**src/rtl/mem_access_unit_pkg.sv**
```systemverilog
// Shared types for the CPU memory stage: memory op codes, FSM states and byte-lane geometry.
package mem_access_unit_pkg;

    typedef enum logic [1:0] {
        OP_LDR  = 2'd0,
        OP_STR  = 2'd1,
        OP_LDRB = 2'd2,
        OP_STRB = 2'd3
    } mem_op_t;

    typedef enum logic [1:0] {
        ST_IDLE,
        ST_LD_WAIT,
        ST_RMW_READ,
        ST_WR_BUSY
    } mem_state_t;

    localparam int BYTE_W = 8;

    function automatic logic op_is_load(mem_op_t op);
        return (op == OP_LDR) || (op == OP_LDRB);
    endfunction

endpackage

```
**src/rtl/mem_byte_lane.sv**
```systemverilog
// Byte-lane helper: the byte addressed by a byte op always lives in the word's MSB lane.
module mem_byte_lane
    import mem_access_unit_pkg::*;
#(
    parameter int BIT_WIDTH = 32
) (
    input  logic [BIT_WIDTH-1:0] word,
    input  logic [BYTE_W-1:0]    store_byte,
    output logic [BIT_WIDTH-1:0] load_byte,
    output logic [BIT_WIDTH-1:0] merged
);

    assign load_byte = {{(BIT_WIDTH-BYTE_W){1'b0}}, word[BIT_WIDTH-1 -: BYTE_W]};
    assign merged    = {store_byte, word[BIT_WIDTH-BYTE_W-1:0]};

endmodule

```
**src/rtl/mem_access_unit.sv**
```systemverilog
// CPU memory stage: one LDR/STR/LDRB/STRB in flight, drives data_memory, returns one response.
module mem_access_unit
    import mem_access_unit_pkg::*;
#(
    parameter int DATA_SIZE = 64,
    parameter int BIT_WIDTH = 32,
    parameter int REG_W     = 4
) (
    input  logic                 clk,
    input  logic                 nreset,
    input  logic                 req_valid,
    output logic                 req_ready,
    input  logic [1:0]           req_op,
    input  logic [BIT_WIDTH-1:0] req_addr,
    input  logic [BIT_WIDTH-1:0] req_wdata,
    input  logic [REG_W-1:0]     req_rd,
    output logic                 resp_valid,
    output logic                 resp_is_load,
    output logic                 resp_err,
    output logic [BIT_WIDTH-1:0] resp_rdata,
    output logic [REG_W-1:0]     resp_rd,
    output logic [BIT_WIDTH-1:0] mem_read_addr,
    input  logic [BIT_WIDTH-1:0] mem_read_value,
    output logic                 mem_write_enable,
    output logic [BIT_WIDTH-1:0] mem_write_addr,
    output logic [BIT_WIDTH-1:0] mem_write_value
);

    localparam logic [BIT_WIDTH-1:0] ADDR_LIMIT = BIT_WIDTH'(4 * (DATA_SIZE - 1));

    mem_state_t           state;
    mem_op_t              op_in;
    mem_op_t              cap_op;
    logic [BIT_WIDTH-1:0] cap_addr;
    logic [BYTE_W-1:0]    cap_wbyte;
    logic                 in_range;
    logic [BIT_WIDTH-1:0] load_byte;
    logic [BIT_WIDTH-1:0] merged;

    assign op_in     = mem_op_t'(req_op);
    assign in_range  = req_addr < ADDR_LIMIT;
    assign req_ready = (state == ST_IDLE);

    mem_byte_lane #(.BIT_WIDTH(BIT_WIDTH)) u_byte_lane (
        .word       (mem_read_value),
        .store_byte (cap_wbyte),
        .load_byte  (load_byte),
        .merged     (merged)
    );

    // The accept-cycle access is driven straight from req_*; reset gates every port so a
    // write in progress is withdrawn the moment nreset falls.
    always_comb begin
        // NOTE: every output gets a default first so no path through the case infers a latch.
        mem_read_addr    = '0;
        mem_write_enable = 1'b0;
        mem_write_addr   = '0;
        mem_write_value  = '0;
        if (nreset) begin
            unique case (state)
                ST_IDLE: begin
                    if (req_valid && in_range) begin
                        if (op_in == OP_STR) begin
                            mem_write_enable = 1'b1;
                            mem_write_addr   = req_addr;
                            mem_write_value  = req_wdata;
                        end else begin
                            mem_read_addr = req_addr;
                        end
                    end
                end
                ST_RMW_READ: begin
                    mem_write_enable = 1'b1;
                    mem_write_addr   = cap_addr;
                    mem_write_value  = merged;
                end
                default: ;
            endcase
        end
    end

    always_ff @(posedge clk or negedge nreset) begin
        if (!nreset) begin
            state        <= ST_IDLE;
            cap_op       <= OP_LDR;
            cap_addr     <= '0;
            cap_wbyte    <= '0;
            resp_valid   <= 1'b0;
            resp_is_load <= 1'b0;
            resp_err     <= 1'b0;
            resp_rdata   <= '0;
            resp_rd      <= '0;
        end else begin
            // NOTE: sequential state uses non-blocking assignments so every register
            // samples the pre-edge values regardless of statement order.
            resp_valid <= 1'b0;
            unique case (state)
                ST_IDLE: begin
                    if (req_valid) begin
                        cap_op    <= op_in;
                        cap_addr  <= req_addr;
                        cap_wbyte <= req_wdata[BYTE_W-1:0];
                        resp_rd   <= req_rd;
                        if (!in_range) begin
                            resp_valid   <= 1'b1;
                            resp_err     <= 1'b1;
                            resp_is_load <= op_is_load(op_in);
                            resp_rdata   <= '0;
                        end else begin
                            unique case (op_in)
                                OP_STR:  state <= ST_WR_BUSY;
                                OP_STRB: state <= ST_RMW_READ;
                                default: state <= ST_LD_WAIT;
                            endcase
                        end
                    end
                end
                ST_LD_WAIT: begin
                    resp_valid   <= 1'b1;
                    resp_err     <= 1'b0;
                    resp_is_load <= 1'b1;
                    resp_rdata   <= (cap_op == OP_LDRB) ? load_byte : mem_read_value;
                    state        <= ST_IDLE;
                end
                ST_RMW_READ: state <= ST_WR_BUSY;
                ST_WR_BUSY: begin
                    resp_valid   <= 1'b1;
                    resp_err     <= 1'b0;
                    resp_is_load <= 1'b0;
                    resp_rdata   <= '0;
                    state        <= ST_IDLE;
                end
                default: state <= ST_IDLE;
            endcase
        end
    end

endmodule

```
**config.mk**
```make
export PLATFORM = asap7
export DESIGN_NAME = mem_access_unit
export DESIGN_NICKNAME = d
export VERILOG_FILES = /design/src/rtl/mem_access_unit_pkg.sv /design/src/rtl/mem_byte_lane.sv /design/src/rtl/mem_access_unit.sv
export SDC_FILE = /design/constraint.sdc
export NUM_CORES = 1
export LEC_CHECK = 0
export BUFFER_PORTS_ARGS = -buffer_cell BUFx4_ASAP7_75t_R
export CORE_AREA = 0.8 0.8 14.2 14.4
export CORNER = TC
export CTS_CLUSTER_SIZE = 14
export DETAILED_ROUTE_END_ITERATION = 8
export DIE_AREA = 0 0 15 15.2
export PLACE_DENSITY = 0.63
export SYNTH_ARGS = -nofsm -noshare
export SYNTH_HDL_FRONTEND = slang
export SYNTH_SLANG_ARGS = --single-unit
```
**constraint.sdc**
```tcl
# times in ps, capacitances in fF
create_clock -name clk -period 370 [get_ports clk]
set_input_delay 74 -clock clk [delete_from_list [all_inputs] [get_ports clk]]
set_output_delay 74 -clock clk [all_outputs]
set_load 2 [all_outputs]
```
Word-level counts from Yosys, hierarchy flattened --
Cells that the tools add are included.
Storage, ports and cells: register bits 83, bits in latches 0, memory bits (writable) 0, bits in read-only memories 0, output and inout bits 137, logic and storage cells 64, memories kept 0
Cells by class: add/subtract/negate cells 0, $mul 0, div/mod/pow operators 0, order comparisons 1, eq/ne operators 10, shifts and indexed selects 0, mux-type cells 33, bitwise gates (word level) 0, reduce and logical (&&, ||, !) cells 11
Operator list (number):
- $mux W32 | 13
- $pmux W32 S2 | 2
- $pmux W32 S3 | 1
- $lt A32 B8 Y1 const B | 1
- $eq A2 B2 Y1 const B | 5
- $mux W1 | 9
- $pmux W1 S2 | 3
- $pmux W2 S3 | 1
- $reduce_and A3 Y1 | 2
- $eq A2 B1 Y1 const B | 2
- $logic_not A2 Y1 | 2
- $mux W2 | 2
- $ne A2 B2 Y1 const B | 2
- $pmux W2 S2 | 1
- $reduce_and A2 Y1 | 2
- $pmux W1 S3 | 1
- $reduce_bool A3 Y1 | 1
- $ne A2 B1 Y1 const B | 1
- $reduce_bool A2 Y1 | 1
- $reduce_or A2 Y1 | 1
- $logic_and A1 B1 Y1 | 1
- $logic_or A1 B1 Y1 | 1

Logic depth before layout (Yosys ltp) --
Gate-level depths: netlist of run 1.
depth after elaboration 5, depth in mapped cells 6, depth with buffers taken out 4

Cells and area by module --
A second synthesis of run 1 with hierarchy kept.
Second synthesis, totals: cell total of the unflattened synthesis 577, area total of the unflattened synthesis 74.096 um^2
By module, submodules not included:
- mem_access_unit | instances 1, cells each 512, area an instance 69.386 um^2
- mem_byte_lane | instances 1, cells each 65, area an instance 4.709 um^2

Worst setup path before layout of run 1 --
OpenSTA, ideal clock, no wires.
kind input to output, from input req_addr[27], to output mem_write_addr[0], arrival time 262.6 ps, required time 296.0 ps, path slack 33.4 ps, stages on the path 5, path buffers 1, cells stage by stage OR4x1 -> AOI211x1 -> AND5x2 -> BUFx6f -> AO32x2
Between the ends: longest elaborated chain between the ends 5
RTL lines:
- from (decl) | RTL line mem_access_unit.sv:14 | input logic [BIT_WIDTH-1:0] req_addr,
- $lt A32 B8 Y1 | RTL line mem_access_unit.sv:41 | assign in_range = req_addr < ADDR_LIMIT;
- $logic_and A1 B1 Y1 | RTL line mem_access_unit.sv:62 | if (req_valid && in_range) begin
- $mux W32 | RTL line mem_access_unit.sv:62
- $pmux W32 S2 | RTL line mem_access_unit.sv:60 | unique case (state)
- $mux W32 | RTL line mem_access_unit.sv:59 | if (nreset) begin
- to (decl) | RTL line mem_access_unit.sv:25 | output logic [BIT_WIDTH-1:0] mem_write_addr,
Every way passes these cells.

Worst setup path in the final report of run 1 --
from register state[0], to output mem_write_value[4]
Between the ends: longest elaborated chain between the ends 3
RTL lines:
- from (decl) | RTL line mem_access_unit.sv:31 | mem_state_t state;
- from (signal assigned) | RTL line mem_access_unit.sv:84 | state <= ST_IDLE;
- from (signal assigned) | RTL line mem_access_unit.sv:111 | OP_STR: state <= ST_WR_BUSY;
- from (signal assigned) | RTL line mem_access_unit.sv:112 | OP_STRB: state <= ST_RMW_READ;
- $eq A2 B2 Y1 / $logic_not A2 Y1 (equally long branches) | RTL line mem_access_unit.sv:60
- $pmux W32 S2 (*) | RTL line mem_access_unit.sv:60
- $mux W32 (*) | RTL line mem_access_unit.sv:59
- to (decl) | RTL line mem_access_unit.sv:26 | output logic [BIT_WIDTH-1:0] mem_write_value
Mark *: on every way between the ends. The rest lies on a longest branch, timed or not.

==> metrics.log, run 1 <==
[metrics] width of the die: 15 um
[metrics] fmax: 2560 MHz
[metrics] cell with the biggest individual delay on the critical path: DFFASRHQNx1
[metrics] Max IR drop VDD: 0.00172 V
[metrics] number of warning messages in the yosys log: 1
[metrics] average vias per placed instance: 6.58
[metrics] global router's overall resource usage: 9.95%
[metrics] relative area change from synthesis to final layout: 49.2%
[metrics] Hold WC Path Type: in -> async
[metrics] Final Power: 0.000468 W
[metrics] maximum number of pins on one net before global-route repair: 76
[metrics] worst path required time: 296 ps
[metrics] Die Outline Area: 228 um^2
[metrics] TNS Setup: -909 ps
[metrics] Max transition margin: 37.7%
[metrics] worst reg2reg startpoint: state[0]$_DFFE_PN0P_
[metrics] FF-to-FF End: resp_rdata[19]$_DFFE_PN0P_
[metrics] CTS Root Buffer Type: BUFx4
[metrics] vias in the first global route: 5528
[metrics] number of hold violations in the final report: 0
[metrics] initial core utilization: 35.9%
[metrics] number of inserted diodes: 0
[metrics] HPWL after detailed placement: 1.42 mm
[metrics] end point of the critical path: mem_write_value[4]
[metrics] core area: 180 um^2
[metrics] level count of the clock H-tree: 3
[metrics] Min Clock Period, post-route: 391 ps
[metrics] worst hold slack: 28.2 ps
[metrics] transition at the pin with the smallest max-transition slack: 199 ps
[metrics] most frequent standard cell in the layout excluding fill and tap cells: BUFx4
[metrics] power per cell area: 4860 mW/mm^2
[metrics] clock slew at reported path FFs: 27 ps
[metrics] PnR worst setup slack: -21.1 ps
[metrics] placer congestion estimate: 0.546
[metrics] final-report setup violation count: 65
[metrics] RSZ-0062 raised after global routing: true
[metrics] type of destination of the critical path: output pin
[metrics] largest delay contributor family on the critical path: simple AND/OR/NAND/NOR gates
[metrics] detailed router's first-iteration violation count: 142
[metrics] clock insertion delay at the later pin of the skew report: 64 ps
[metrics] via count: 5696
[metrics] TritonCTS clock tree: done
[metrics] element type at the critical path start: register
[metrics] classification of the worst setup path: reg -> out
[metrics] number of primary I/O pins: 242
[metrics] most frequent cells in the layout: BUFx4 (185), DFFASRHQNx1 (83), TIEHIx1 (83), INVx1 (59), AO21x1 (54)
[metrics] placed cell count: 842
[metrics] proportion of synthesized chip area in sequential cells: 48.7%
[metrics] share of cells above drive strength 1: 45.4%
[metrics] summed instance area of the synthesized netlist: 64.6 um^2
[metrics] number of synthesized register bits: 83
[metrics] number of iterations in the first detailed-routing pass: 4
[metrics] maximum clock insertion buffer count: 2
[metrics] cell mode on critical path: BUFx6f
[metrics] Max FO, Critical Path: 7
[metrics] part of the cycle the worst path needs: 106%
[metrics] TritonCTS buffer count: 9
[metrics] Final Slew Violations: 0
[metrics] y dimension of the die: 15.2 um
[metrics] number of max-cap violations: 0
[metrics] Post-Synthesis Mean Instance Area: 0.142 um^2
[metrics] Register-to-Register Path Depth: 6
[metrics] flop2flop setup slack: 44 ps
[metrics] Port Buf Inserts: 217
[metrics] cells traversed along the worst timing path: AND3x1 -> AND2x2 -> AND5x2 -> BUFx6f -> AO32x2 -> BUFx6f
[metrics] number of buffers and inverters on the critical path: 2
[metrics] post-layout instance count excluding filler cells: 865
[metrics] mean routed wirelength per cell: 2.17 um
[metrics] failing checks: negative setup slack
[metrics] remaining global-route overflow: 0
[metrics] clock tree sinks: 83
[metrics] number of buffers added to fix hold violations after cts: 0
[metrics] count of unresolved DRC violations after routing: 0
[metrics] number of distinct standard cells referenced by the synthesized netlist: 28
[metrics] antenna violation net count after detailed routing: 0
[metrics] number of nets in the finished design: 865
[metrics] path length in cells of the critical path: 6
[metrics] global-route wire length before repair: 2.88 mm
[metrics] cells after synthesis: 456
[metrics] stage delay of the slowest cell on the critical path: 64 ps
[metrics] leakage power figure: 93.5 nW
[metrics] run status: finished, violations left
[metrics] Max Clock Skew: 3.79 ps
[metrics] wire length reported by the detailed router: 1.88 mm
[metrics] arrival time worst endpoint: 317 ps
[metrics] timing startpoint of the critical path: state[0]$_DFFE_PN0P_
[metrics] fraction of the core area covered by cells at the end of the flow: 53.6%
[metrics] FP Rows: 50
==> logic make-up after synthesis <==
family | after synthesis | share of synthesized area [%]
AOI/OAI and AO/OA | 135 | 23.4
buffers and inverters | 117 | 11.0
DFF | 83 | 48.7
other | 2 | 0.135
and+or+nand+nor | 119 | 16.8
==> worst register-to-register path, stage delays in order, from the launching register on <==
cell,delay [ps]
DFFASRHQNx1,66
BUFx3,28
BUFx3,40
INVx1,31
AND2x2,37
AND2x2,55
AO32x1,51
==> power breakdown <==
part	leakage (nW)	switching (W)	internal, W
combinational	78.1	0.0000482	0.0000497
sequential	13.3	0.00000939	0.000195
clock	2.10	0.000101	0.0000644
total	93.5	0.000159	0.000309
==> synthesized netlist by cell type, drive strengths merged <==
| library cell | n | share of area, % |
|---|---|---|
| AO211 | 1 | 0.36 |
| AO32 | 74 | 14 |
| NOR2 | 50 | 6.8 |
| AND2 | 38 | 5.1 |
| OR4 | 6 | 0.95 |
| AOI211 | 1 | 0.27 |
| INV | 59 | 4.0 |
| DFFASRHQN | 83 | 49 |
| AND4 | 2 | 0.34 |
| NAND3 | 1 | 0.25 |
| AO31 | 1 | 0.36 |
| TIELO | 1 | 0.068 |
| AND5 | 2 | 0.63 |
| OA21 | 1 | 0.16 |
| OA31 | 1 | 0.34 |
| BUF | 58 | 7.0 |
| OR2 | 2 | 0.27 |
| AO21 | 54 | 7.3 |
| NAND2 | 7 | 0.95 |
| AND3 | 10 | 1.4 |
| AOI21 | 2 | 0.36 |
| TIEHI | 1 | 0.068 |
| OR3 | 1 | 0.14 |
==> sequential cells by signal, indices dropped and copies added, names as in the netlist, 2 cells and up <==
name / count
cap_op: 2
cap_wbyte: 8
state: 2
cap_addr: 32
resp_rdata: 32
resp_rd: 4
==> how the worst min path moves through the flow <==
stage | to | startpoint | cells past startpoint | slack, ps
after global routing | cap_addr[30]$_DFFE_PN0P_ | nreset | 2 | 26
after CTS | resp_rdata[29]$_DFFE_PN0P_ | mem_read_value[29] | 2 | 30
after global placement | resp_err$_DFFE_PN0P_ | resp_err$_DFFE_PN0P_ | 1 | 59
final | cap_addr[30]$_DFFE_PN0P_ | nreset | 2 | 28
after detailed placement | resp_err$_DFFE_PN0P_ | resp_err$_DFFE_PN0P_ | 1 | 59
after floorplan | cap_addr[0]$_DFFE_PN0P_ | nreset | 0 | 53
==> stage by stage <==
| step | worst slack (ps) | area [um^2] |
|---|---|---|
| floorplan | 33.4 | 69.2 |
| global placement | -16.5 | 91.9 |
| detailed placement | -20.7 | 91.9 |
| CTS | -22.1 | 96.3 |
| global route | -31.5 | 96.4 |
| finish | -21.1 | 96.4 |
==> final cells by class <==
| type | count | area [um^2] |
|---|---|---|
| multi-input combinational | 254 | 26.0 |
| tie | 107 | 4.68 |
| tap | 100 | 2.92 |
| fill | 940 | 83.6 |
| clock buffer | 10 | 1.12 |
| sequential | 83 | 31.5 |
| timing repair buffer | 246 | 27.1 |
| inverter | 59 | 2.58 |
| clock inverter | 6 | 0.583 |
==> per-layer routing <==
metal	track usage, %	up-vias	routed length (um)
M1	-	2074	-
M2	23.3	3068	708
M3	18.4	439	831
M4	4.21	115	245
M5	3.30	0	95
M6	0	0	0
M7	0	-	0
==> timing repair <==
action                                  CTS  global route
setup buffers                             1             1
hold endpoints to repair                  0             0
resized for setup                       100             0
cloned                                    5             0
pin swaps                                43             1
endpoints found under the setup margin   64            73
No activity file was read; power rests on OpenSTA's default activity.
==> run 2: changes to the inputs <==
--- a/config.mk
+++ b/config.mk
@@ -6,12 +6,12 @@
 export NUM_CORES = 1
 export LEC_CHECK = 0
 export BUFFER_PORTS_ARGS = -buffer_cell BUFx4_ASAP7_75t_R
-export CORE_AREA = 0.8 0.8 14.2 14.4
+export CORE_AREA = 0.8 0.8 14.5 14.7
 export CORNER = TC
 export CTS_CLUSTER_SIZE = 14
 export DETAILED_ROUTE_END_ITERATION = 8
-export DIE_AREA = 0 0 15 15.2
-export PLACE_DENSITY = 0.63
+export DIE_AREA = 0 0 15.3 15.5
+export PLACE_DENSITY = 0.61
 export SYNTH_ARGS = -nofsm -noshare
 export SYNTH_HDL_FRONTEND = slang
 export SYNTH_SLANG_ARGS = --single-unit
==> run 2 against run 1 <==
Critical path type unchanged. Largest cell class unchanged. The flow still finishes with violations (negative setup slack). Highest routed layer unchanged. Cell count up 1.0%. Clock skew up 0.26 ps. Wire length up 2.1%. Design area up 1.4%.
==> metrics.log, run 2 (same netlist as run 1, synthesis figures left out) <==
[metrics] HPWL after detailed placement: 1.42 mm
[metrics] Min Clock Period, post-route: 388 ps
[metrics] maximum clock insertion buffer count: 2
[metrics] Max IR drop VDD: 0.00199 V
[metrics] TritonCTS clock tree: done
[metrics] average vias per placed instance: 6.59
[metrics] placed cell count: 842
[metrics] count of unresolved DRC violations after routing: 0
[metrics] Hold WC Path Type: in -> async
[metrics] CTS Root Buffer Type: BUFx4
[metrics] worst path required time: 296 ps
[metrics] FP Rows: 51
[metrics] number of hold violations in the final report: 0
[metrics] PnR worst setup slack: -18.2 ps
[metrics] Final Slew Violations: 0
[metrics] most frequent cells in the layout: BUFx4 (179), DFFASRHQNx1 (83), TIEHIx1 (83), INVx1 (58), AO21x1 (54)
[metrics] final-report setup violation count: 49
[metrics] Max transition margin: 6.32%
[metrics] wire length reported by the detailed router: 1.92 mm
[metrics] share of cells above drive strength 1: 46.2%
[metrics] mean routed wirelength per cell: 2.20 um
[metrics] post-layout instance count excluding filler cells: 874
[metrics] global router's overall resource usage: 9.49%
[metrics] run status: finished, violations left
[metrics] classification of the worst setup path: reg -> out
[metrics] Max Clock Skew: 4.05 ps
[metrics] most frequent standard cell in the layout excluding fill and tap cells: BUFx4
[metrics] global-route wire length before repair: 2.86 mm
[metrics] cell with the biggest individual delay on the critical path: DFFASRHQNx1
[metrics] transition at the pin with the smallest max-transition slack: 300 ps
[metrics] cells traversed along the worst timing path: AND3x1 -> AND2x2 -> AND5x2 -> BUFx6f -> AO32x2 -> BUFx6f
[metrics] type of destination of the critical path: output pin
[metrics] fmax: 2580 MHz
[metrics] Max FO, Critical Path: 7
[metrics] clock tree sinks: 83
[metrics] cell mode on critical path: BUFx6f
[metrics] part of the cycle the worst path needs: 105%
[metrics] vias in the first global route: 5538
[metrics] maximum number of pins on one net before global-route repair: 86
[metrics] failing checks: negative setup slack
[metrics] clock slew at reported path FFs: 25 ps
[metrics] fraction of the core area covered by cells at the end of the flow: 52.0%
[metrics] Fillers: 1033
[metrics] y dimension of the die: 15.5 um
[metrics] stage delay of the slowest cell on the critical path: 63 ps
[metrics] remaining global-route overflow: 0
[metrics] placer congestion estimate: 0.544
[metrics] Final Power: 0.000474 W
[metrics] RSZ-0062 raised after global routing: true
[metrics] initial core utilization: 34.4%
[metrics] relative area change from synthesis to final layout: 51.3%
[metrics] number of iterations in the first detailed-routing pass: 5
[metrics] element type at the critical path start: register
[metrics] number of nets in the finished design: 872
[metrics] antenna violation net count after detailed routing: 0
[metrics] via count: 5759
[metrics] arrival time worst endpoint: 314 ps
[metrics] largest delay contributor family on the critical path: simple AND/OR/NAND/NOR gates
[metrics] width of the die: 15.3 um
[metrics] clock insertion delay at the later pin of the skew report: 65 ps
[metrics] core area: 188 um^2
[metrics] flop2flop setup slack: 31 ps
[metrics] Die Outline Area: 237 um^2
[metrics] number of primary I/O pins: 242
[metrics] TritonCTS buffer count: 9
[metrics] number of max-cap violations: 0
[metrics] number of inserted diodes: 0
[metrics] Top Registers: cap_addr (32), resp_rdata (32), cap_wbyte (8)
[metrics] level count of the clock H-tree: 3
[metrics] number of buffers added to fix hold violations after cts: 0
[metrics] Port Buf Inserts: 217
[metrics] number of buffers and inverters on the critical path: 2
[metrics] detailed router's first-iteration violation count: 144
[metrics] leakage power figure: 96.2 nW
[metrics] power per cell area: 4850 mW/mm^2
[run 2: changes by cell type in the layout (fill, tap and decap cells not counted), sizes merged]
cell / change
BUF: +9
INV: -2
[run 2: routing by layer]
metal	GRT usage, %	part of all wire [%]	wire [um]
M3	18.3	46	882
M6	0	0	0
M7	0	0	0
M2	21.3	36	688
M5	3.01	4.3	82
M4	4.19	14	266
[run 2: layout make-up]
cell class,count,area [um^2],area share (%)
Inverter,59,2.60,2.65
Sequential cell,83,31.5,32.2
Tap cell,102,2.97,3.04
Tie cell,107,4.68,4.79
Clock inverter,4,0.394,0.403
Clock buffer,12,1.37,1.40
Multi-Input combinational cell,254,26.1,26.7
Timing Repair Buffer,253,28.1,28.8
[run 2: timing repair]
item                                    4_1_cts  5_1_grt
setup buffers                                 2        7
cloned                                        4        3
gates resized for setup                      95       15
pin swaps                                    43        1
endpoints found under the setup margin       73       73
[run 2: through the flow]
| step | hold slack (ps) | worst slack [ps] | setup TNS, ps | area [um^2] |
|---|---|---|---|---|
| floorplan | 52.8 | 33.4 | 0 | 69.2 |
| global placement | 58.6 | -17.1 | -617 | 91.9 |
| detailed placement | 61.1 | -17.1 | -645 | 91.9 |
| CTS | 31.2 | -19.8 | -823 | 96.3 |
| global route | 21.3 | -31.1 | -1347 | 97.8 |
| finish | 25.8 | -18.2 | -730 | 97.8 |
[run 2: report_power, final]
group,internal (W),switching [W],total [W]
clock network,0.0000730,0.0000963,0.000169
logic,0.0000510,0.0000486,0.0000997
registers,0.000195,0.00000940,0.000205
[run 2: worst paths after layout]
check	start	endpoint	depth (start not counted)
worst max-delay path	state[1]$_DFFE_PN0P_	mem_write_value[4]	6
worst min-delay path	nreset	state[1]$_DFFE_PN0P_	2
worst max register to register	state[1]$_DFFE_PN0P_	cap_op[1]$_DFFE_PN0P_	6
worst min register to register	resp_err$_DFFE_PN0P_	resp_err$_DFFE_PN0P_	1
max in group asynchronous	nreset	cap_addr[29]$_DFFE_PN0P_	3
min in group clk	mem_read_value[30]	resp_rdata[30]$_DFFE_PN0P_	2
==> run 3: changes to the inputs <==
--- a/config.mk
+++ b/config.mk
@@ -5,13 +5,13 @@
 export SDC_FILE = /design/constraint.sdc
 export NUM_CORES = 1
 export LEC_CHECK = 0
-export BUFFER_PORTS_ARGS = -buffer_cell BUFx4_ASAP7_75t_R
 export CORE_AREA = 0.8 0.8 14.5 14.7
 export CORNER = TC
 export CTS_CLUSTER_SIZE = 14
 export DETAILED_ROUTE_END_ITERATION = 8
 export DIE_AREA = 0 0 15.3 15.5
-export PLACE_DENSITY = 0.61
+export DONT_BUFFER_PORTS = 1
+export PLACE_DENSITY = 0.49
 export SYNTH_ARGS = -nofsm -noshare
 export SYNTH_HDL_FRONTEND = slang
 export SYNTH_SLANG_ARGS = --single-unit
==> run 3 against run 2 <==
The flow still finishes with violations (negative setup slack). Total power is 6.0% lower. Worst setup slack better by 18 ps. Register-to-register slack better by 46 ps. Global-route usage decreased by 0.82 points. Combinational power is 43% lower. Critical path type unchanged. Sequential cell count stayed put.
==> metrics.log, run 3 (same netlist as run 1, synthesis figures left out) <==
[metrics] part of the cycle the worst path needs: 100%
[metrics] wire length on M3: 776 um
[metrics] PnR worst setup slack: -0.563 ps
[metrics] Max IR drop VDD: 0.00174 V
[metrics] number of primary I/O pins: 242
[metrics] TritonCTS buffer count: 9
[metrics] M4 routed WL: 255 um
[metrics] worst path required time: 296 ps
[metrics] arrival time worst endpoint: 297 ps
[metrics] y dimension of the die: 15.5 um
[metrics] mean routed wirelength per cell: 2.75 um
[metrics] Die Outline Area: 237 um^2
[metrics] number of hold violations in the final report: 0
[metrics] number of inserted diodes: 0
[metrics] TritonCTS clock tree: done
[metrics] power per cell area: 6120 mW/mm^2
[metrics] antenna violation net count after detailed routing: 0
[metrics] fmax: 2700 MHz
[metrics] relative area change from synthesis to final layout: 12.5%
[metrics] global-route wire length before repair: 2.52 mm
[metrics] count of unresolved DRC violations after routing: 0
[metrics] RSZ-0062 raised after global routing: true
[metrics] clock tree sinks: 83
[metrics] CTS Root Buffer Type: BUFx4
[metrics] clock slew at reported path FFs: 28 ps
[metrics] width of the die: 15.3 um
[metrics] stage delay of the slowest cell on the critical path: 66 ps
[metrics] classification of the worst setup path: reg -> out
[metrics] placer congestion estimate: 0.544
[metrics] FP Rows: 51
[metrics] leakage power figure: 48.1 nW
[metrics] Top Registers: cap_addr (32), resp_rdata (32), cap_wbyte (8)
[metrics] clock insertion delay at the later pin of the skew report: 65 ps
[metrics] Min Clock Period, post-route: 371 ps
[metrics] cells traversed along the worst timing path: AND3x1 -> AND2x2 -> AND5x2 -> BUFx6f -> AO32x2
[metrics] global router's overall resource usage: 8.68%
[metrics] level count of the clock H-tree: 3
[metrics] element type at the critical path start: register
[metrics] maximum number of pins on one net before global-route repair: 84
[metrics] share of cells above drive strength 1: 24.7%
[metrics] WL M2: 582 um
[metrics] average vias per placed instance: 7.43
[metrics] HPWL after detailed placement: 1.22 mm
[metrics] final-report setup violation count: 11
[metrics] Max transition margin: 33.7%
[metrics] via count: 4701
[metrics] number of nets in the finished design: 631
[metrics] failing checks: negative setup slack
[metrics] Hold WC Path Type: in -> reg
[metrics] Max FO, Critical Path: 10
[metrics] vias in the first global route: 4408
[metrics] Final Slew Violations: 0
[metrics] worst hold slack: 6.37 ps
[metrics] cell with the biggest individual delay on the critical path: DFFASRHQNx1
[metrics] TNS Setup: -2.52 ps
[metrics] Max Clock Skew: 4.45 ps
[metrics] run status: finished, violations left
[metrics] wire length reported by the detailed router: 1.74 mm
[metrics] number of max-cap violations: 0
[metrics] remaining global-route overflow: 0
[metrics] initial core utilization: 34.4%
[metrics] largest delay contributor family on the critical path: simple AND/OR/NAND/NOR gates
[metrics] transition at the pin with the smallest max-transition slack: 212 ps
[metrics] core area: 188 um^2
[metrics] detailed router's first-iteration violation count: 89
[metrics] Port Buf Inserts: 0
[metrics] Fillers: 980
[metrics] most frequent cells in the layout: DFFASRHQNx1 (83), TIEHIx1 (83), INVx1 (59), AO21x1 (54), AO32x2 (39)
[metrics] number of buffers and inverters on the critical path: 1
[metrics] maximum clock insertion buffer count: 2
[metrics] type of destination of the critical path: output pin
[metrics] number of iterations in the first detailed-routing pass: 4
## run 3: final timing paths
kind / from / end / slack, ps / depth (start not counted)
max reg2reg: cap_op[0]$_DFFE_PN0P_ / resp_rdata[16]$_DFFE_PN0P_ / 77 / 3
min: mem_read_value[17] / resp_rdata[17]$_DFFE_PN0P_ / 6 / 1
min in group asynchronous: nreset / resp_rdata[17]$_DFFE_PN0P_ / 13 / 1
max in group asynchronous: nreset / resp_rdata[1]$_DFFE_PN0P_ / 296 / 1
max: state[0]$_DFFE_PN0P_ / mem_write_addr[6] / -0.6 / 5
min reg2reg: resp_err$_DFFE_PN0P_ / resp_err$_DFFE_PN0P_ / 59 / 1
## run 3: through the flow
| stage | utilization (%) | instances | cell area, um^2 | power [W] | setup WS (ps) |
|---|---|---|---|---|---|
| 3_3_place_gp | 36.4 | 614 | 68.5 | 0.000261 | 18.6 |
| 2_1_floorplan | - | 561 | 69.2 | 0.000263 | 33.4 |
| 3_5_place_dp | 36.4 | 614 | 68.5 | 0.000261 | 19.7 |
| 5_1_grt | 38.7 | 633 | 72.7 | 0.000463 | -12.3 |
| 6_report | 38.7 | 633 | 72.7 | 0.000446 | -0.563 |
| 4_1_cts | 38.0 | 633 | 71.5 | 0.000449 | -4.64 |
## run 3: per-layer routing
| metal | global-route usage, % | up-vias | share of wire [%] |
|---|---|---|---|
| M7 | 0 | - | 0 |
| M6 | 0 | 0 | 0 |
| M5 | 4.13 | 0 | 7.3 |
| M4 | 4.90 | 138 | 15 |
| M3 | 16.2 | 426 | 45 |
| M2 | 17.8 | 2531 | 33 |
| M1 | - | 1606 | - |
## run 3: worst register-to-register path: stages (launching register included)
cell	delay [ps]
DFFASRHQNx1	100
NAND2x1	68
AND2x2	61
AO32x1	46
## run 3: final cells by class
class                   instances  area [um^2]  share of cell area [%]
flip-flops and latches         83         31.5                    43.3
multi-input cells             254         27.1                    37.2
clock buffers                  13         1.57                    2.16
well taps                     102         2.97                    4.09
inverters                      59         2.58                    3.55
tie cells                     107         4.68                    6.43
repair buffers                 12         1.87                    2.57
clock inverters                 3        0.525                   0.722
## run 3: timing repair
| item | in CTS | in global routing |
|---|---|---|
| cloned | 2 | 0 |
| endpoints found under the hold margin | 83 | 0 |
| hold buffers | 1 | 0 |
| pin swaps | 15 | 14 |
| setup endpoints to repair | 65 | 67 |
| setup buffers | 0 | 0 |
## run 3: power by group
part	switching [W]	internal [W]
Combinational	0.0000364	0.0000208
Clock	0.0000983	0.0000834
Sequential	0.0000111	0.000195
Total	0.000146	0.000300
